## config.mk

```make
export PLATFORM = asap7
export DESIGN_NAME = if_prefetch_buffer
export DESIGN_NICKNAME = d
export VERILOG_FILES = /design/src/rtl/if_pkg.sv /design/src/rtl/if_sync_fifo.sv /design/src/rtl/if_prefetch_buffer.sv
export SDC_FILE = /design/constraint.sdc
export NUM_CORES = 1
export LEC_CHECK = 0
export BUFFER_PORTS_ARGS = -buffer_cell BUFx3_ASAP7_75t_R
export CAP_MARGIN = 40
export CORE_ASPECT_RATIO = 1.2
export CORE_UTILIZATION = 60
export CORNER = WC
export CTS_CLUSTER_DIAMETER = 8
export CTS_CLUSTER_SIZE = 20
export DETAILED_ROUTE_END_ITERATION = 7
export GPL_TIMING_DRIVEN = 1
export PLACE_DENSITY_LB_ADDON = 0.2
export SLEW_MARGIN = 25
export SYNTH_ARGS = -nofsm -noshare
export SYNTH_HDL_FRONTEND = slang
export SYNTH_SLANG_ARGS = --single-unit
```

## constraint.sdc

```tcl
# times in ps, capacitances in fF
create_clock -name clk -period 851 [get_ports clk]
set_input_delay 170.2 -clock clk [delete_from_list [all_inputs] [get_ports clk]]
set_output_delay 170.2 -clock clk [all_outputs]
set_load 1 [all_outputs]
```

## src/rtl/if_pkg.sv

```systemverilog
// Shared types and constants for the instruction-fetch prefetch path.
// A queue entry pairs a fetched word with the address it was fetched from.
package if_pkg;

  localparam int XLEN = 32;
  localparam logic [XLEN-1:0] NOP_INSTR = 32'h0000_0013;

  typedef struct packed {
    logic [XLEN-1:0] pc;
    logic [XLEN-1:0] instr;
  } fetch_entry_t;

  // Fetches are always word aligned, so redirect targets lose their low two bits.
  function automatic logic [XLEN-1:0] align_word(input logic [XLEN-1:0] a);
    return a & {{(XLEN-2){1'b1}}, 2'b00};
  endfunction

endpackage

```

## src/rtl/if_sync_fifo.sv

```systemverilog
// Small synchronous FIFO with a combinational head and a flush input.
// Flush has priority over push and pop in the same cycle.
module if_sync_fifo #(
  parameter type T     = logic [31:0],
  parameter int  DEPTH = 4
) (
  input  logic                         clk,
  input  logic                         rst_n,
  input  logic                         i_clear,
  input  logic                         i_push,
  input  T                             i_data,
  input  logic                         i_pop,
  output T                             o_head,
  output logic                         o_full,
  output logic                         o_empty,
  output logic [$clog2(DEPTH+1)-1:0]   o_count
);

  localparam int AW = $clog2(DEPTH);
  localparam int CW = $clog2(DEPTH+1);

  T                r_mem [DEPTH];
  logic [AW-1:0]   r_wr_ptr;
  logic [AW-1:0]   r_rd_ptr;
  logic [CW-1:0]   r_count;
  logic            w_push;
  logic            w_pop;

  assign o_full  = (r_count == CW'(DEPTH));
  assign o_empty = (r_count == '0);
  assign o_count = r_count;
  assign o_head  = r_mem[r_rd_ptr];

  assign w_push = i_push && !i_clear && !o_full;
  assign w_pop  = i_pop  && !i_clear && !o_empty;

  // DEPTH is a power of two, so pointers wrap on their own.
  always_ff @(posedge clk or negedge rst_n) begin
    if (!rst_n) begin
      r_wr_ptr <= '0;
      r_rd_ptr <= '0;
      r_count  <= '0;
    end else if (i_clear) begin
      r_wr_ptr <= '0;
      r_rd_ptr <= '0;
      r_count  <= '0;
    end else begin
      if (w_push) r_wr_ptr <= r_wr_ptr + AW'(1);
      if (w_pop)  r_rd_ptr <= r_rd_ptr + AW'(1);
      r_count <= r_count + CW'(w_push) - CW'(w_pop);
    end
  end

  always_ff @(posedge clk) begin
    if (w_push) r_mem[r_wr_ptr] <= i_data;
  end

endmodule

```

## src/rtl/if_prefetch_buffer.sv

```systemverilog
// Instruction prefetcher: issues in-order word fetches, queues {pc, instr}
// responses and hands the head to decode; a redirect flushes and drops in-flight data.
module if_prefetch_buffer
  import if_pkg::*;
#(
  parameter int              DEPTH           = 4,
  parameter int              MAX_OUTSTANDING = 2,
  parameter logic [XLEN-1:0] RESET_PC        = '0
) (
  input  logic            clk,
  input  logic            rst,
  input  logic            pcsrc,
  input  logic [XLEN-1:0] pctarget,
  input  logic            stall_d,
  output logic            instr_valid,
  output logic [XLEN-1:0] instruction,
  output logic [XLEN-1:0] pc,
  output logic [XLEN-1:0] pc4,
  output logic            imem_req,
  output logic [XLEN-1:0] imem_addr,
  input  logic            imem_gnt,
  input  logic            imem_rvalid,
  input  logic [XLEN-1:0] imem_rdata
);

  localparam int CW = $clog2(DEPTH+1);
  localparam int OW = $clog2(MAX_OUTSTANDING+1);

  logic [XLEN-1:0] r_fetch_pc;
  logic [XLEN-1:0] r_resp_pc;
  logic [OW-1:0]   r_outstanding;
  logic [OW-1:0]   r_discard;

  logic [CW-1:0]   w_count;
  logic            w_empty;
  logic            w_full;
  fetch_entry_t    w_head;
  fetch_entry_t    w_push_entry;
  logic [31:0]     w_slots_used;
  logic            w_issue;
  logic            w_resp;
  logic            w_drop;
  logic            w_push;
  logic            w_pop;
  logic [OW-1:0]   w_outstanding_next;

  // Outstanding requests hold a queue slot so a response can always be accepted.
  assign w_slots_used = 32'(w_count) + 32'(r_outstanding);

  assign imem_req  = rst && !pcsrc
                   && (r_outstanding < OW'(MAX_OUTSTANDING))
                   && (w_slots_used < 32'(DEPTH));
  assign imem_addr = r_fetch_pc;

  assign w_issue = imem_req && imem_gnt;
  assign w_resp  = imem_rvalid && (r_outstanding != '0);
  assign w_drop  = w_resp && (r_discard != '0);
  assign w_push  = w_resp && !w_drop && !pcsrc;
  assign w_pop   = instr_valid && !stall_d;

  assign w_outstanding_next = r_outstanding + OW'(w_issue) - OW'(w_resp);

  assign w_push_entry = '{pc: r_resp_pc, instr: imem_rdata};

  if_sync_fifo #(
    .T     (fetch_entry_t),
    .DEPTH (DEPTH)
  ) u_queue (
    .clk     (clk),
    .rst_n   (rst),
    .i_clear (pcsrc),
    .i_push  (w_push),
    .i_data  (w_push_entry),
    .i_pop   (w_pop),
    .o_head  (w_head),
    .o_full  (w_full),
    .o_empty (w_empty),
    .o_count (w_count)
  );

  assign instr_valid = !w_empty && !pcsrc;

  always_comb begin
    instruction = NOP_INSTR;
    pc          = '0;
    pc4         = '0;
    if (!w_empty) begin
      instruction = w_head.instr;
      pc          = w_head.pc;
      pc4         = w_head.pc + XLEN'(4);
    end
  end

  // On redirect every request still in flight, including one granted this
  // cycle, is marked for discard; a response arriving this cycle is dropped too.
  always_ff @(posedge clk or negedge rst) begin
    if (!rst) begin
      r_fetch_pc    <= RESET_PC;
      r_resp_pc     <= RESET_PC;
      r_outstanding <= '0;
      r_discard     <= '0;
    end else begin
      r_outstanding <= w_outstanding_next;
      if (pcsrc) begin
        r_fetch_pc <= align_word(pctarget);
        r_resp_pc  <= align_word(pctarget);
        r_discard  <= w_outstanding_next;
      end else begin
        if (w_issue) r_fetch_pc <= r_fetch_pc + XLEN'(4);
        if (w_push)  r_resp_pc  <= r_resp_pc + XLEN'(4);
        if (w_drop)  r_discard  <= r_discard - OW'(1);
      end
    end
  end

  always @(posedge clk) begin
    if (rst) begin
      a_rvalid_expected: assert (!(imem_rvalid && r_outstanding == '0));
      a_outstanding_max: assert (r_outstanding <= OW'(MAX_OUTSTANDING));
      a_slots_bound:     assert (w_slots_used <= 32'(DEPTH));
      a_discard_bound:   assert (r_discard <= r_outstanding);
      a_no_push_full:    assert (!(w_push && w_full && !w_pop));
      a_pc4_consistent:  assert (!instr_valid || (pc4 == pc + XLEN'(4)));
    end
  end

endmodule

```

======== After elaboration in Yosys (flattened, before gate mapping) ========
Memories as Yosys holds them, arrays and structs flattened.
Index checks and enable logic that the tools add are counted.
cells by class
  div/mod/pow operators ................... 0
  mux-type cells .......................... 16
  multiply operators ...................... 0
  add/sub/neg operators ................... 11
  bitwise operators ....................... 0
  equality and inequality tests ........... 1
  reduce and logical (&&, ||, !) cells .... 27
  order comparisons ....................... 2
  shifts and indexed selects .............. 0
operator list
  operator                                                    count
  two-way mux 32 bit                                          7
  adder 32 x 3 -> 32 bit, second input constant               3
  logical AND 1 bit                                           14
  nonzero test 2 bit                                          7
  two-way mux 2 bit                                           6
  logical NOT 1 bit                                           5
  adder 2 x 1 -> 2 bit, second input constant                 2
  adder 3 x 2 -> 4 bit                                        1
  less-than comparator 4 x 3 -> 1 bit, second input constant  1
  adder 3 x 1 -> 3 bit                                        1
  equality test 3 bit, second input constant                  1
  logical NOT 3 bit                                           1
  two-way mux 3 bit                                           1
  subtractor 3 x 1 -> 3 bit                                   1
  adder 2 x 1 -> 2 bit                                        1
  less-than comparator 2 bit, second input constant           1
  two-way mux 1 bit                                           2
  subtractor 2 x 1 -> 2 bit                                   1
  subtractor 2 x 1 -> 2 bit, second input constant            1
word-level totals
  latch bits .............................. 0
  register bits after elaboration ......... 75
  bits in writable memories ............... 256
  memories ................................ 1
  output and inout bits ................... 130
  bits in read-only memories .............. 0
  input bits .............................. 70
memories
  name           words  width  read ports  clocked after memory_dff  write ports  RTL line            RTL
  u_queue.r_mem  4      64     1           0                         1            if_sync_fifo.sv:22  T r_mem [DEPTH];

======== Longest topological paths before layout ========
Gate-level depths: netlist (run 1).
  depth in word-level cells ............... 11
  depth in mapped cells ................... 13

======== Hierarchy ========
From an unflattened synthesis (run 1), not the netlist that was laid out.
unflattened totals
  cell total of the unflattened synthesis .. 2036
  area, all modules ....................... 256.885 sq um
modules (own cells, without submodules)
  module              cells each  sequential area each (sq um)  instances  area an instance (sq um)
  if_sync_fifo        1385        77.303                        1          177.891
  if_prefetch_buffer  651         24.261                        1          78.994

======== Worst setup path before layout (run 1) ========
OpenSTA, ideal clock, no wires.
  kind .................................... reg2out
  start ................................... register u_queue.r_rd_ptr[1]
  end ..................................... output port pc4[25]
  path slack .............................. 125.4 ps
  buffers on the path ..................... 4
  stages on the path, launching flop included .. 12
  required time ........................... 680.8 ps
  arrival ................................. 555.4 ps
  cell sequence ........................... DFFASRHQNx1 > INVx2 > BUFx2 > BUFx2 > AO211x2 > AOI22x1 > AND4x1 > AND3x1 > BUFx3 > AND3x1 > OA211x2 > BUFx3
between the ends
  word-level cells in the longest chain between the ends .. 3
ends and longest elaborated chain
  element                   RTL line                  RTL
  start: declaration        if_sync_fifo.sv:24        logic [AW-1:0] r_rd_ptr;
  start signal: assignment  if_sync_fifo.sv:49        if (w_pop) r_rd_ptr <= r_rd_ptr + AW'(1);
  memory read (4 x 64 bit)  n/a
  adder 32 x 3 -> 32 bit    if_prefetch_buffer.sv:90  pc4 = w_head.pc + XLEN'(4);
  two-way mux 32 bit        if_prefetch_buffer.sv:87  if (!w_empty) begin
  end: declaration          if_prefetch_buffer.sv:18  output logic [XLEN-1:0] pc4,
Every way passes these cells.

======== Worst setup path after layout (run 1) ========
  start ................................... register u_queue.r_rd_ptr[0]
  end ..................................... output port pc4[29]
The elaborated chain is that of the path after synthesis.

==> results.tsv, run 1 <==
stage	metric	value	unit
global_routing	global-route congestion overflow total	0	
cts	clock buffer count from CTS	20	
final_layout	fraction of layout cells with a size suffix above 1	0.396	
detailed_routing	vias post-DR	16700	
job	maximum capacitance violations	0	
detailed_routing	highest metal layer used by the detailed router	M7	
die	number of core rows	80	
detailed_routing	M4 wire length	554	um
critical_path	kind of critical path	flop to output pin	
synth	post-synthesis area per instance	0.130	um2
critical_path	delay of the slowest critical-path stage	93	ps
run_status	status	finished with violations	
placement	IO Port Bufs	191	
synth	cell taking the most area after synthesis	DFFHQNx1_ASAP7_75t_R	
critical_path	depth of the worst register-to-register path	8	
die	width of the chip	20.3	um
die	initial standard-cell utilization of the core	0.611	
run_status	violated checks	setup timing	
die	area of the core	394	um2
final_layout	most frequent cells in the layout	DFFHQNx1_ASAP7_75t_R (248), AND2x2_ASAP7_75t_R (224), AO21x1_ASAP7_75t_R (205), BUFx3_ASAP7_75t_R (205), NAND2x1_ASAP7_75t_R (165)	
detailed_routing	via/cell ratio	7.50	
sta	worst rel slew slack	0.348	
placement	pre-CTS setup slack	41.3	ps
final_layout	total number of nets in the final design	2130	
power_and_ir_drop	leakage component of the power	3520	nW
cts	clock transition time at the flip-flop clock pins of the worst setup and hold paths	23	ps
sta	max-slew violation total from the final report	0	
placement	Post-DP HPWL	3470	um
critical_path	number of buffer and inverter stages on the critical path	4	
detailed_routing	first-pass iteration count of the detailed router	4	
global_routing	combined global-route utilization of all metal layers	0.122	
synth	instance count of the mapped netlist	1847	
critical_path	family with the most delay on the worst path	simple AND/OR/NAND/NOR gates	
sta	# setup viols final	1	
critical_path	number of cells on the critical path	11	
sta	clock period minus final worst setup slack	853	ps
global_routing	maximum number of pins on one net before global-route repair	72	
cts	TritonCTS clock tree	built	
critical_path	Worst Path Max Fanout	15	
sta	Period Utilization, post-route	1.00	
synth	fraction of the yosys area taken by sequential cells	0.412	
power_and_ir_drop	total power divided by cell area	5780	nW/um2
detailed_routing	M3 wirelength from detailed routing	2520	um
synth	post-synthesis instance area	241	um2
critical_path	CP Cell Sequence	BUFx6f, BUFx12f, NAND2x1, OA211x2, OA222x2, AND3x4, AND4x2, BUFx3, AOI21x1, OA21x2, BUFx3	
synth	dominant register cell in the synthesized netlist	DFFHQNx1_ASAP7_75t_R	
critical_path	crit start category	flop	
synth	main area contributors after synthesis	DFFHQNx1_ASAP7_75t_R (30%), DFFASRHQNx1_ASAP7_75t_R (11%), AND2x2_ASAP7_75t_R (8.2%)	
placement	final estimated routing congestion in global placement	0.564	
power_and_ir_drop	maximum vdd ir drop	0.00230	V
cts	clock root buffer master	BUFx8_ASAP7_75t_R	
sta	final hold violation count	0	
sta	final setup slack of the worst path	-1.59	ps
synth	number of distinct library cells after synthesis	45	
cts	H-tree lvl count	1	
sta	final worst clock skew	13.7	ps
global_routing	global-route wire length before repair	7850	um
sta	hold_ws	58.8	ps
synth	Yosys Warn Count	1	
detailed_routing	drt drc	0	
cts	number of clock sinks seen by CTS	319	
detailed_routing	wire length per cell after detailed routing	2.28	um
sta	actual slew at the worst max-slew pin	209	ps
die	area of the die	486	um2
synth	flip-flop and latch count after synthesis	319	
detailed_routing	M2 routed wirelength after detailed routing	1890	um
critical_path	critical path data required time	681	ps
final_layout	Antenna Cells	0	
cts	worst-skew pair later-pin latency	128	ps
die	DIE HEIGHT	23.9	um
critical_path	kind of capture point of the worst setup path	output pin	
critical_path	cell with the biggest individual delay on the critical path	DFFASRHQNx1_ASAP7_75t_R	
cts	total of hold buffers inserted after clock tree synthesis	0	
detailed_routing	Iter 0 DRT Violations	377	
sta	RSZ-0062 raised after global routing	yes	
critical_path	data arrival time of the critical path	682	ps
final_layout	most common cell after layout, fill and taps aside	DFFHQNx1_ASAP7_75t_R	
cts	maximum buffer depth of the clock tree	3	
hold_path	kind of path behind the tightest hold check	input port to async pin	
global_routing	vias in the first global route	15200	
critical_path	CP most frequent cell	BUFx3_ASAP7_75t_R	
sta	maximum clock rate	1170	MHz
final_layout	Area Overhead vs Synth	12.3	%
detailed_routing	routed wire length	5070	um
die	boundary pin count	200	
synth	share of async-settable or async-resettable flops after synthesis	0.223	
synth	area share of the largest cell type after synthesis	0.300	
detailed_routing	number of nets with antenna violations after routing	0	
[metal layers]
metal | track usage | vias up
M4 | 0.0284 | 95
M6 | 0 | 2
M5 | 0.0185 | 2
M1 | - | 6468
M2 | 0.290 | 9121
M3 | 0.257 | 1001
M7 | 0 | -
[cells in the mapped netlist, drive strengths merged (10+ instances only)]
master,count
BUF,143
OR3,37
OA211,100
XOR2,21
AO211,16
NAND2,166
AND2,226
DFFHQN,248
OR2,33
XNOR2,26
AND3,37
INV,154
OA21,84
AO21,212
AO32,11
OAI21,10
AOI21,91
NOR2,93
DFFASRHQN,71
OR4,19
[power breakdown]
part / total, mW / switching, mW / internal, mW / leakage [nW]
logic: 0.766 / 0.341 / 0.422 / 2460
clock network: 0.250 / 0.120 / 0.130 / 148
registers: 0.547 / 0.0619 / 0.484 / 909
total: 1.56 / 0.523 / 1.04 / 3520
[state kept, by name, indices dropped and copies added (netlist names)]
signal	count
imem_addr	30
u_queue.r_rd_ptr	2
r_discard	2
u_queue.r_mem	248
u_queue.o_count	3
r_outstanding	2
r_resp_pc	30
u_queue.r_wr_ptr	2
[cell families (layout without fill, tap and decap cells)]
kind of cell	Yosys count	after routing	synth area share
and+or+nand+nor	637	637	0.237
buffers and inverters	297	441	0.0745
AOI/OAI and AO/OA	544	544	0.244
other	2	77	0.000363
xor gates and xnor gates	47	47	0.0314
DFF	319	319	0.412
adders and majority gates	1	1	0.000848
[repair_timing]
| item | 4_1_cts | 5_1_grt |
|---|---|---|
| pin swaps | 9 | 4 |
| endpoints found under the setup margin | 25 | 18 |
| setup buffers | 17 | 4 |
| resized for setup | 39 | 20 |
| cloned | 4 | 0 |
[through the flow]
step	total power, mW	TNS [ps]	instances	utilization	area, um2
2_1_floorplan	1.09	0	1922	-	244
3_3_place_gp	1.28	0	2168	0.654	258
3_5_place_dp	1.29	0	2170	0.655	258
4_1_cts	1.56	-2.29	2220	0.681	269
5_1_grt	1.61	-118	2226	0.686	270
6_report	1.56	-1.59	2226	0.686	270
[worst paths after layout]
| path | start | end | slack, ps |
|---|---|---|---|
| setup / recovery | u_queue.r_rd_ptr[0] | pc4[29] | -2 |
| hold / removal | rst | imem_addr[31] | 59 |
| setup reg to reg | r_outstanding[0] | u_queue.r_mem[2][7] | 214 |
| hold reg to reg | u_queue.r_mem[2][53] | u_queue.r_mem[2][53] | 76 |
| max in group asynchronous | rst | imem_addr[5] | 665 |
| min in group clk | pctarget[19] | r_resp_pc[19] | 67 |
[area by class of cell]
class	instances	area, um2
tap	160	4.67
multi-input combinational	1229	124
inverter	154	6.81
clock inverter	3	0.496
timing repair buffer	258	24.8
tie	77	3.37
clock buffer	26	6.68
sequential	319	99.2
fill	2076	124
Power figures use the tool's default switching activity.
==> inputs of run 2 (changes only) <==
--- a/config.mk
+++ b/config.mk
@@ -8,14 +8,17 @@
 export BUFFER_PORTS_ARGS = -buffer_cell BUFx3_ASAP7_75t_R
 export CAP_MARGIN = 40
 export CORE_ASPECT_RATIO = 1.2
-export CORE_UTILIZATION = 60
+export CORE_UTILIZATION = 51
 export CORNER = WC
 export CTS_CLUSTER_DIAMETER = 8
 export CTS_CLUSTER_SIZE = 20
 export DETAILED_ROUTE_END_ITERATION = 7
 export GPL_TIMING_DRIVEN = 1
+export MAX_ROUTING_LAYER = M5
 export PLACE_DENSITY_LB_ADDON = 0.2
 export SLEW_MARGIN = 25
 export SYNTH_ARGS = -nofsm -noshare
 export SYNTH_HDL_FRONTEND = slang
+export SYNTH_HIERARCHICAL = 1
+export SYNTH_MINIMUM_KEEP_SIZE = 0
 export SYNTH_SLANG_ARGS = --single-unit
==> run 2 against run 1 <==
  * The run still ends with setup timing unresolved
  * Clock skew is 0.27 ps lower
  * Cell area is 6.1% higher
  * Die area is 23% higher
  * Hold slack worse by 18 ps
==> results.tsv, run 2 <==
stage	metric	value	unit	change
sta	Period Utilization, post-route	1.07		was 1.00
sta	worst rel slew slack	0.291		was 0.348
final_layout	area occupied by multi-input gates	130	um2	was 124 um2
power_and_ir_drop	switching fraction of total power	0.295		was 0.335
detailed_routing	via/cell ratio	7.54		was 7.50
power_and_ir_drop	Reg power frac	0.441		was 0.350
hold_path	kind of path behind the tightest hold check	input port to async pin		unchanged
global_routing	combined global-route utilization of all metal layers	0.145		was 0.122
synth	post-synthesis instance area	257	um2	was 241 um2
run_status	status	finished with violations		unchanged
sta	maximum clock rate	1100	MHz	was 1170 MHz
synth	instance count of the mapped netlist	2035		was 1847
cts	TritonCTS clock tree	built		unchanged
final_layout	most frequent cells in the layout	AO21x1_ASAP7_75t_R (273), DFFHQNx1_ASAP7_75t_R (256), INVx1_ASAP7_75t_R (213)		was DFFHQNx1_ASAP7_75t_R (248), AND2x2_ASAP7_75t_R (224), AO21x1_ASAP7_75t_R (205), BUFx3_ASAP7_75t_R (205), NAND2x1_ASAP7_75t_R (165)
global_routing	vias in the first global route	17000		was 15200
cts	total of hold buffers inserted after clock tree synthesis	0		unchanged
placement	IO Port Bufs	195		was 191
cts	number of clock sinks seen by CTS	327		was 319
final_layout	Sequential Area	102	um2	was 99.2 um2
detailed_routing	M2 routed wirelength after detailed routing	2330	um	was 1890 um
detailed_routing	M3 wirelength from detailed routing	2790	um	was 2520 um
critical_path	data arrival time of the critical path	739	ps	was 682 ps
sta	clock period minus final worst setup slack	909	ps	was 853 ps
global_routing	global-route wire length before repair	8800	um	was 7850 um
final_layout	Antenna Cells	0		unchanged
final_layout	most common cell after layout, fill and taps aside	AO21x1_ASAP7_75t_R		was DFFHQNx1_ASAP7_75t_R
power_and_ir_drop	switching component of the power	365	uW	was 523 uW
critical_path	crit start category	flop		unchanged
final_layout	fraction of layout cells with a size suffix above 1	0.342		was 0.396
final_layout	total of fill cells in the finished design	2666		was 2076
final_layout	Area Overhead vs Synth	11.7	%	was 12.3%
placement	pre-CTS setup slack	11.5	ps	was 41.3 ps
final_layout	Most flops, register	u_queue/r_mem		was u_queue.r_mem
sta	final setup slack of the worst path	-58.0	ps	was -1.59 ps
die	DIE HEIGHT	26.6	um	was 23.9 um
critical_path	Worst Path Max Fanout	12		was 15
critical_path	critical path data required time	681	ps	about the same
run_status	violated checks	setup timing		unchanged
sta	hold_ws	41.0	ps	was 58.8 ps
job	maximum capacitance violations	0		unchanged
placement	final estimated routing congestion in global placement	0.599		was 0.564
die	initial standard-cell utilization of the core	0.518		was 0.611
detailed_routing	Iter 0 DRT Violations	522		was 377
sta	final hold violation count	0		unchanged
final_layout	Largest register FFs	256		was 248
cts	clock root buffer master	BUFx8_ASAP7_75t_R		unchanged
detailed_routing	routed wire length	5750	um	was 5070 um
global_routing	maximum number of pins on one net before global-route repair	87		was 72
critical_path	kind of critical path	flop to output pin		unchanged
critical_path	kind of capture point of the worst setup path	output pin		unchanged
detailed_routing	M4 wire length	520	um	was 554 um
power_and_ir_drop	maximum vdd ir drop	0.00248	V	was 0.00230 V
die	width of the chip	22.5	um	was 20.3 um
sta	RSZ-0062 raised after global routing	yes		unchanged
detailed_routing	wire length per cell after detailed routing	2.34	um	was 2.28 um
detailed_routing	number of nets with antenna violations after routing	0		unchanged
global_routing	global-route congestion overflow total	0		unchanged
synth	post-synthesis area per instance	0.126	um2	was 0.130 um2
power_and_ir_drop	Clock power frac	0.239		was 0.160
power_and_ir_drop	share of power burned in combinational logic	0.320		was 0.490
detailed_routing	drt drc	0		unchanged
die	area of the core	496	um2	was 394 um2
synth	Yosys Warn Count	33		was 1
cts	H-tree lvl count	1		unchanged
detailed_routing	vias post-DR	18600		was 16700
critical_path	depth of the worst register-to-register path	10		was 8
cts	worst-skew pair later-pin latency	132	ps	was 128 ps
die	number of core rows	90		was 80
final_layout	total number of nets in the final design	2339		was 2130
die	boundary pin count	200		unchanged
sta	final worst clock skew	13.4	ps	was 13.7 ps
die	area of the die	598	um2	was 486 um2
cts	clock transition time at the flip-flop clock pins of the worst setup and hold paths	23	ps	about the same
detailed_routing	first-pass iteration count of the detailed router	4		unchanged
power_and_ir_drop	total power divided by cell area	4320	nW/um2	was 5780 nW/um2
cts	clock buffer count from CTS	23		was 20
sta	actual slew at the worst max-slew pin	227	ps	was 209 ps
cts	maximum buffer depth of the clock tree	3		unchanged
sta	# setup viols final	22		was 1
sta	max-slew violation total from the final report	0		unchanged
placement	Post-DP HPWL	3750	um	was 3470 um
power_and_ir_drop	leakage component of the power	3890	nW	was 3520 nW
power_and_ir_drop	cell internal power dissipation	869	uW	was 1.04 mW
## run 2: what timing repair did
action | 4_1_cts | 5_1_grt
cloned | 4 | 3
endpoints found under the setup margin | 55 | 35
setup buffers | 10 | 10
pin swaps | 5 | 14
gates resized for setup | 49 | 31
## run 2: stage by stage
| stage | cell area, um2 | utilization | power [mW] | instances | setup TNS, ps |
|---|---|---|---|---|---|
| 2_1_floorplan | 260 | - | 0.871 | 2113 | 0 |
| 3_5_place_dp | 272 | 0.548 | 0.943 | 2391 | 0 |
| 6_report | 287 | 0.578 | 1.24 | 2462 | -942 |
| 4_1_cts | 284 | 0.572 | 1.24 | 2444 | -929 |
| 5_1_grt | 287 | 0.578 | 1.28 | 2462 | -1400 |
| 3_3_place_gp | 272 | 0.548 | 0.939 | 2391 | 0 |
## run 2: path summary, 6_finish.rpt
check / from / to / slack [ps]
max: u_queue/r_rd_ptr[0] / pc4[19] / -58
min: rst / imem_addr[3] / 41
max reg2reg: r_outstanding[0] / u_queue/o_count[2] / 175
min reg2reg: u_queue/r_mem[0][56] / u_queue/r_mem[0][56] / 97
max in group asynchronous: rst / r_resp_pc[28] / 637
min in group clk: pctarget[5] / r_resp_pc[5] / 68
## run 2: critical path: stages (launching register included)
cell                     delay [ps]
DFFASRHQNx1_ASAP7_75t_R         106
BUFx6f_ASAP7_75t_R               44
BUFx16f_ASAP7_75t_R              35
NOR2x1_ASAP7_75t_R               20
AO21x1_ASAP7_75t_R               27
AO21x1_ASAP7_75t_R               34
AND4x1_ASAP7_75t_R               54
AND4x2_ASAP7_75t_R               80
AND4x1_ASAP7_75t_R               67
BUFx6f_ASAP7_75t_R               36
XOR2x2_ASAP7_75t_R               40
AND2x2_ASAP7_75t_R               29
BUFx3_ASAP7_75t_R                27
## run 2: power by group through the flow
stage                     logic, mW  clock network, mW  registers (mW)
after floorplan               0.321                  0           0.551
after global placement        0.383                  0           0.556
after detailed placement      0.386                  0           0.557
after CTS                     0.392              0.298           0.546
after global routing          0.416              0.309           0.550
final                         0.396              0.295           0.546
## run 2: layout make-up
class / instances / share of cell area
inverters: 219 / 0.0341
flip-flops and latches: 327 / 0.354
multi-input cells: 1334 / 0.454
repair inverters: 1 / 0.000407
clock inverters: 9 / 0.00422
clock buffers: 30 / 0.0280
tie cells: 81 / 0.0124
well taps: 180 / 0.0183
repair buffers: 281 / 0.0940
## run 2: layer usage
layer | GRT usage | part of all wire
M2 | 0.277 | 0.41
M5 | 0.0162 | 0.019
M7 | - | 0
M3 | 0.230 | 0.49
M4 | 0.0169 | 0.090
M6 | - | 0
==> inputs of run 3 (changes only) <==
--- a/config.mk
+++ b/config.mk
@@ -8,7 +8,7 @@
 export BUFFER_PORTS_ARGS = -buffer_cell BUFx3_ASAP7_75t_R
 export CAP_MARGIN = 40
 export CORE_ASPECT_RATIO = 1.2
-export CORE_UTILIZATION = 51
+export CORE_UTILIZATION = 40
 export CORNER = WC
 export CTS_CLUSTER_DIAMETER = 8
 export CTS_CLUSTER_SIZE = 20
==> run 3 against run 2 <==
  * The run still ends with setup timing unresolved
  * Fmax decreased by 1.8%
  * Clock power increased by 28%
  * Hold slack got worse by 11 ps
  * Combinational power about the same
  * Non-clock buffer count decreased by 3
  * Setup slack got worse by 16 ps
  * Core utilization decreased by 12 points
  * Die area increased by 25%
  * Sequential share of layout area decreased by 0.51 points
  * Cell area increased by 1.5%
  * Global-route usage decreased by 2.0 points
  * Sequential power about the same
  * Critical path type unchanged
  * Largest cell class unchanged
==> results.tsv, run 3 (synthesis gave the netlist of run 2 again) <==
stage	metric	value	unit	change
run_status	status	finished with violations		unchanged
run_status	violated checks	setup timing		unchanged
global_routing	GRT M2 Usage	0.233		was 0.277
sta	final setup slack of the worst path	-74.3	ps	was -58.0 ps
sta	# setup viols final	23		was 22
power_and_ir_drop	maximum vdd ir drop	0.00175	V	was 0.00248 V
sta	actual slew at the worst max-slew pin	227	ps	about the same
detailed_routing	M3 wirelength from detailed routing	2970	um	was 2790 um
final_layout	fraction of layout cells with a size suffix above 1	0.341		was 0.342
sta	clock period minus final worst setup slack	925	ps	was 909 ps
sta	final worst clock skew	17.5	ps	was 13.4 ps
detailed_routing	via/cell ratio	7.43		was 7.54
detailed_routing	routed wire length	6130	um	was 5750 um
global_routing	M4 capacity usage during global routing	0.0175		was 0.0169
critical_path	worst reg2reg startpoint	r_outstanding[0]		unchanged
sta	worst rel slew slack	0.290		was 0.291
global_routing	vias in the first global route	16900		was 17000
critical_path	kind of capture point of the worst setup path	output pin		unchanged
detailed_routing	vias post-DR	18500		was 18600
sta	maximum clock rate	1080	MHz	was 1100 MHz
detailed_routing	first-pass iteration count of the detailed router	4		unchanged
die	number of core rows	102		was 90
global_routing	combined global-route utilization of all metal layers	0.125		was 0.145
cts	number of clock sinks seen by CTS	327		unchanged
placement	cell total after placement	2422		was 2391
hold_path	kind of path behind the tightest hold check	input port to async pin		unchanged
critical_path	critical path data required time	681	ps	about the same
detailed_routing	drt drc	0		unchanged
final_layout	fin util	0.458		was 0.578
die	boundary pin count	200		unchanged
detailed_routing	M2 routed wirelength after detailed routing	2550	um	was 2330 um
critical_path	crit start category	flop		unchanged
cts	clock buffer count from CTS	29		was 23
cts	clock root buffer master	BUFx8_ASAP7_75t_R		unchanged
sta	final hold violation count	0		unchanged
global_routing	global-route congestion overflow total	0		unchanged
critical_path	CP Cell Sequence	BUFx3, BUFx16f, NOR2x1, AO21x1, AO21x1, AND4x1, AND4x2, BUFx2, AND5x1, XOR2x2, AND2x2, BUFx3		was BUFx6f, BUFx16f, NOR2x1, AO21x1, AO21x1, AND4x1, AND4x2, AND4x1, BUFx6f, XOR2x2, AND2x2, BUFx3
placement	pre-CTS setup slack	9.75	ps	was 11.5 ps
cts	TritonCTS clock tree	built		unchanged
sta	max-slew violation total from the final report	0		unchanged
cts	maximum buffer depth of the clock tree	3		unchanged
global_routing	maximum number of pins on one net before global-route repair	66		was 87
power_and_ir_drop	Overall Power	1.32	mW	was 1.24 mW
sta	Period Utilization, post-route	1.09		was 1.07
cts	worst-skew pair later-pin latency	143	ps	was 132 ps
detailed_routing	number of nets with antenna violations after routing	0		unchanged
detailed_routing	M4 wire length	491	um	was 520 um
critical_path	depth of the worst register-to-register path	10		unchanged
critical_path	Worst Path Max Fanout	7		was 12
placement	placed standard-cell area	273	um2	was 272 um2
critical_path	cell with the biggest individual delay on the critical path	DFFASRHQNx1_ASAP7_75t_R		unchanged
critical_path	data arrival time of the critical path	755	ps	was 739 ps
final_layout	Antenna Cells	0		unchanged
die	initial standard-cell utilization of the core	0.404		was 0.518
final_layout	total number of nets in the final design	2342		was 2339
placement	IO Port Bufs	195		unchanged
critical_path	flop2flop setup slack	193	ps	was 175 ps
detailed_routing	wire length per cell after detailed routing	2.46	um	was 2.34 um
final_layout	Most flops, register	u_queue/r_mem		unchanged
die	width of the chip	25.1	um	was 22.5 um
placement	Post-DP HPWL	3990	um	was 3750 um
job	maximum capacitance violations	0		unchanged
die	area of the die	748	um2	was 598 um2
power_and_ir_drop	leakage component of the power	3920	nW	was 3890 nW
power_and_ir_drop	total power divided by cell area	4530	nW/um2	was 4320 nW/um2
global_routing	M3 usage in global routing	0.201		was 0.230
cts	H-tree lvl count	1		unchanged
critical_path	kind of critical path	flop to output pin		unchanged
critical_path	reg-to-reg critical path endpoint	u_queue/o_count[2]		unchanged
final_layout	most common cell after layout, fill and taps aside	AO21x1_ASAP7_75t_R		unchanged
final_layout	count of non-filler cells in the finished layout	2495		was 2462
global_routing	global route hottest layer	M2		unchanged
critical_path	delay of the slowest critical-path stage	100	ps	was 106 ps
die	DIE HEIGHT	29.8	um	was 26.6 um
die	area of the core	635	um2	was 496 um2
sta	RSZ-0062 raised after global routing	yes		unchanged
final_layout	Largest register FFs	256		unchanged
final_layout	final non-filler cell area	291	um2	was 287 um2
detailed_routing	Iter 0 DRT Violations	490		was 522
final_layout	Area Overhead vs Synth	13.3	%	was 11.7%
global_routing	global-route wire length before repair	9340	um	was 8800 um
placement	final estimated routing congestion in global placement	0.607		was 0.599
cts	clock transition time at the flip-flop clock pins of the worst setup and hold paths	23	ps	about the same
final_layout	most frequent cells in the layout	AO21x1_ASAP7_75t_R (280), DFFHQNx1_ASAP7_75t_R (256), INVx1_ASAP7_75t_R (213)		was AO21x1_ASAP7_75t_R (273), DFFHQNx1_ASAP7_75t_R (256), INVx1_ASAP7_75t_R (213)
-- run 3: final cells by class --
cell class                      count  area (um2)
Multi-Input combinational cell   1334         130
Clock inverter                     16        3.37
Tap cell                          204        5.95
Inverter                          219        9.87
Timing Repair inverter              1       0.117
Clock buffer                       35        10.3
Timing Repair Buffer              278        25.9
Sequential cell                   327         102
Fill cell                        3256         344
Tie cell                           81        3.54
-- run 3: worst max path at each step --
stage	to	from	slack, ps	depth (start not counted)
after CTS	pc4[23]	u_queue/r_rd_ptr[0]	-75	12
after global routing	pc4[22]	u_queue/r_rd_ptr[0]	-99	12
after detailed placement	pc4[29]	u_queue/r_rd_ptr[0]	10	10
after floorplan	pc4[28]	u_queue/r_rd_ptr[0]	35	12
final	pc4[22]	u_queue/r_rd_ptr[0]	-74	12
after global placement	pc4[29]	u_queue/r_rd_ptr[0]	12	10
-- run 3: timing repair --
action	4_1_cts	5_1_grt
gates resized for setup	46	13
pin swaps	7	9
cloned	7	0
setup buffers	10	5
setup endpoints to repair	43	41
hold buffers	0	0
-- run 3: power breakdown --
group,total (mW),internal [mW],switching (mW)
clock network,0.377,0.216,0.161
logic,0.396,0.214,0.179
registers,0.546,0.494,0.0509
total,1.32,0.924,0.391
-- run 3: through the flow --
step,hold slack (ps),setup TNS (ps)
2_1_floorplan,94.8,0
3_3_place_gp,96.7,0
3_5_place_dp,96.6,0
4_1_cts,26.5,-1233
5_1_grt,23.5,-1819
6_report,29.9,-1250
-- run 3: routing by layer --
layer	up-vias	part of all wire
M7	-	0
M6	0	0
M4	127	0.080
M3	1004	0.49
M5	0	0.018
M1	7195	-
M2	10200	0.42
-- run 3: critical path: cells and delay by family (launching register included) --
kind | cells | cell delay (ps)
XOR/XNOR | 1 | 43
buffers and inverters | 4 | 159
AND/OR/NAND/NOR | 5 | 243
AO/OA/AOI/OAI | 2 | 60
flip-flops | 1 | 100
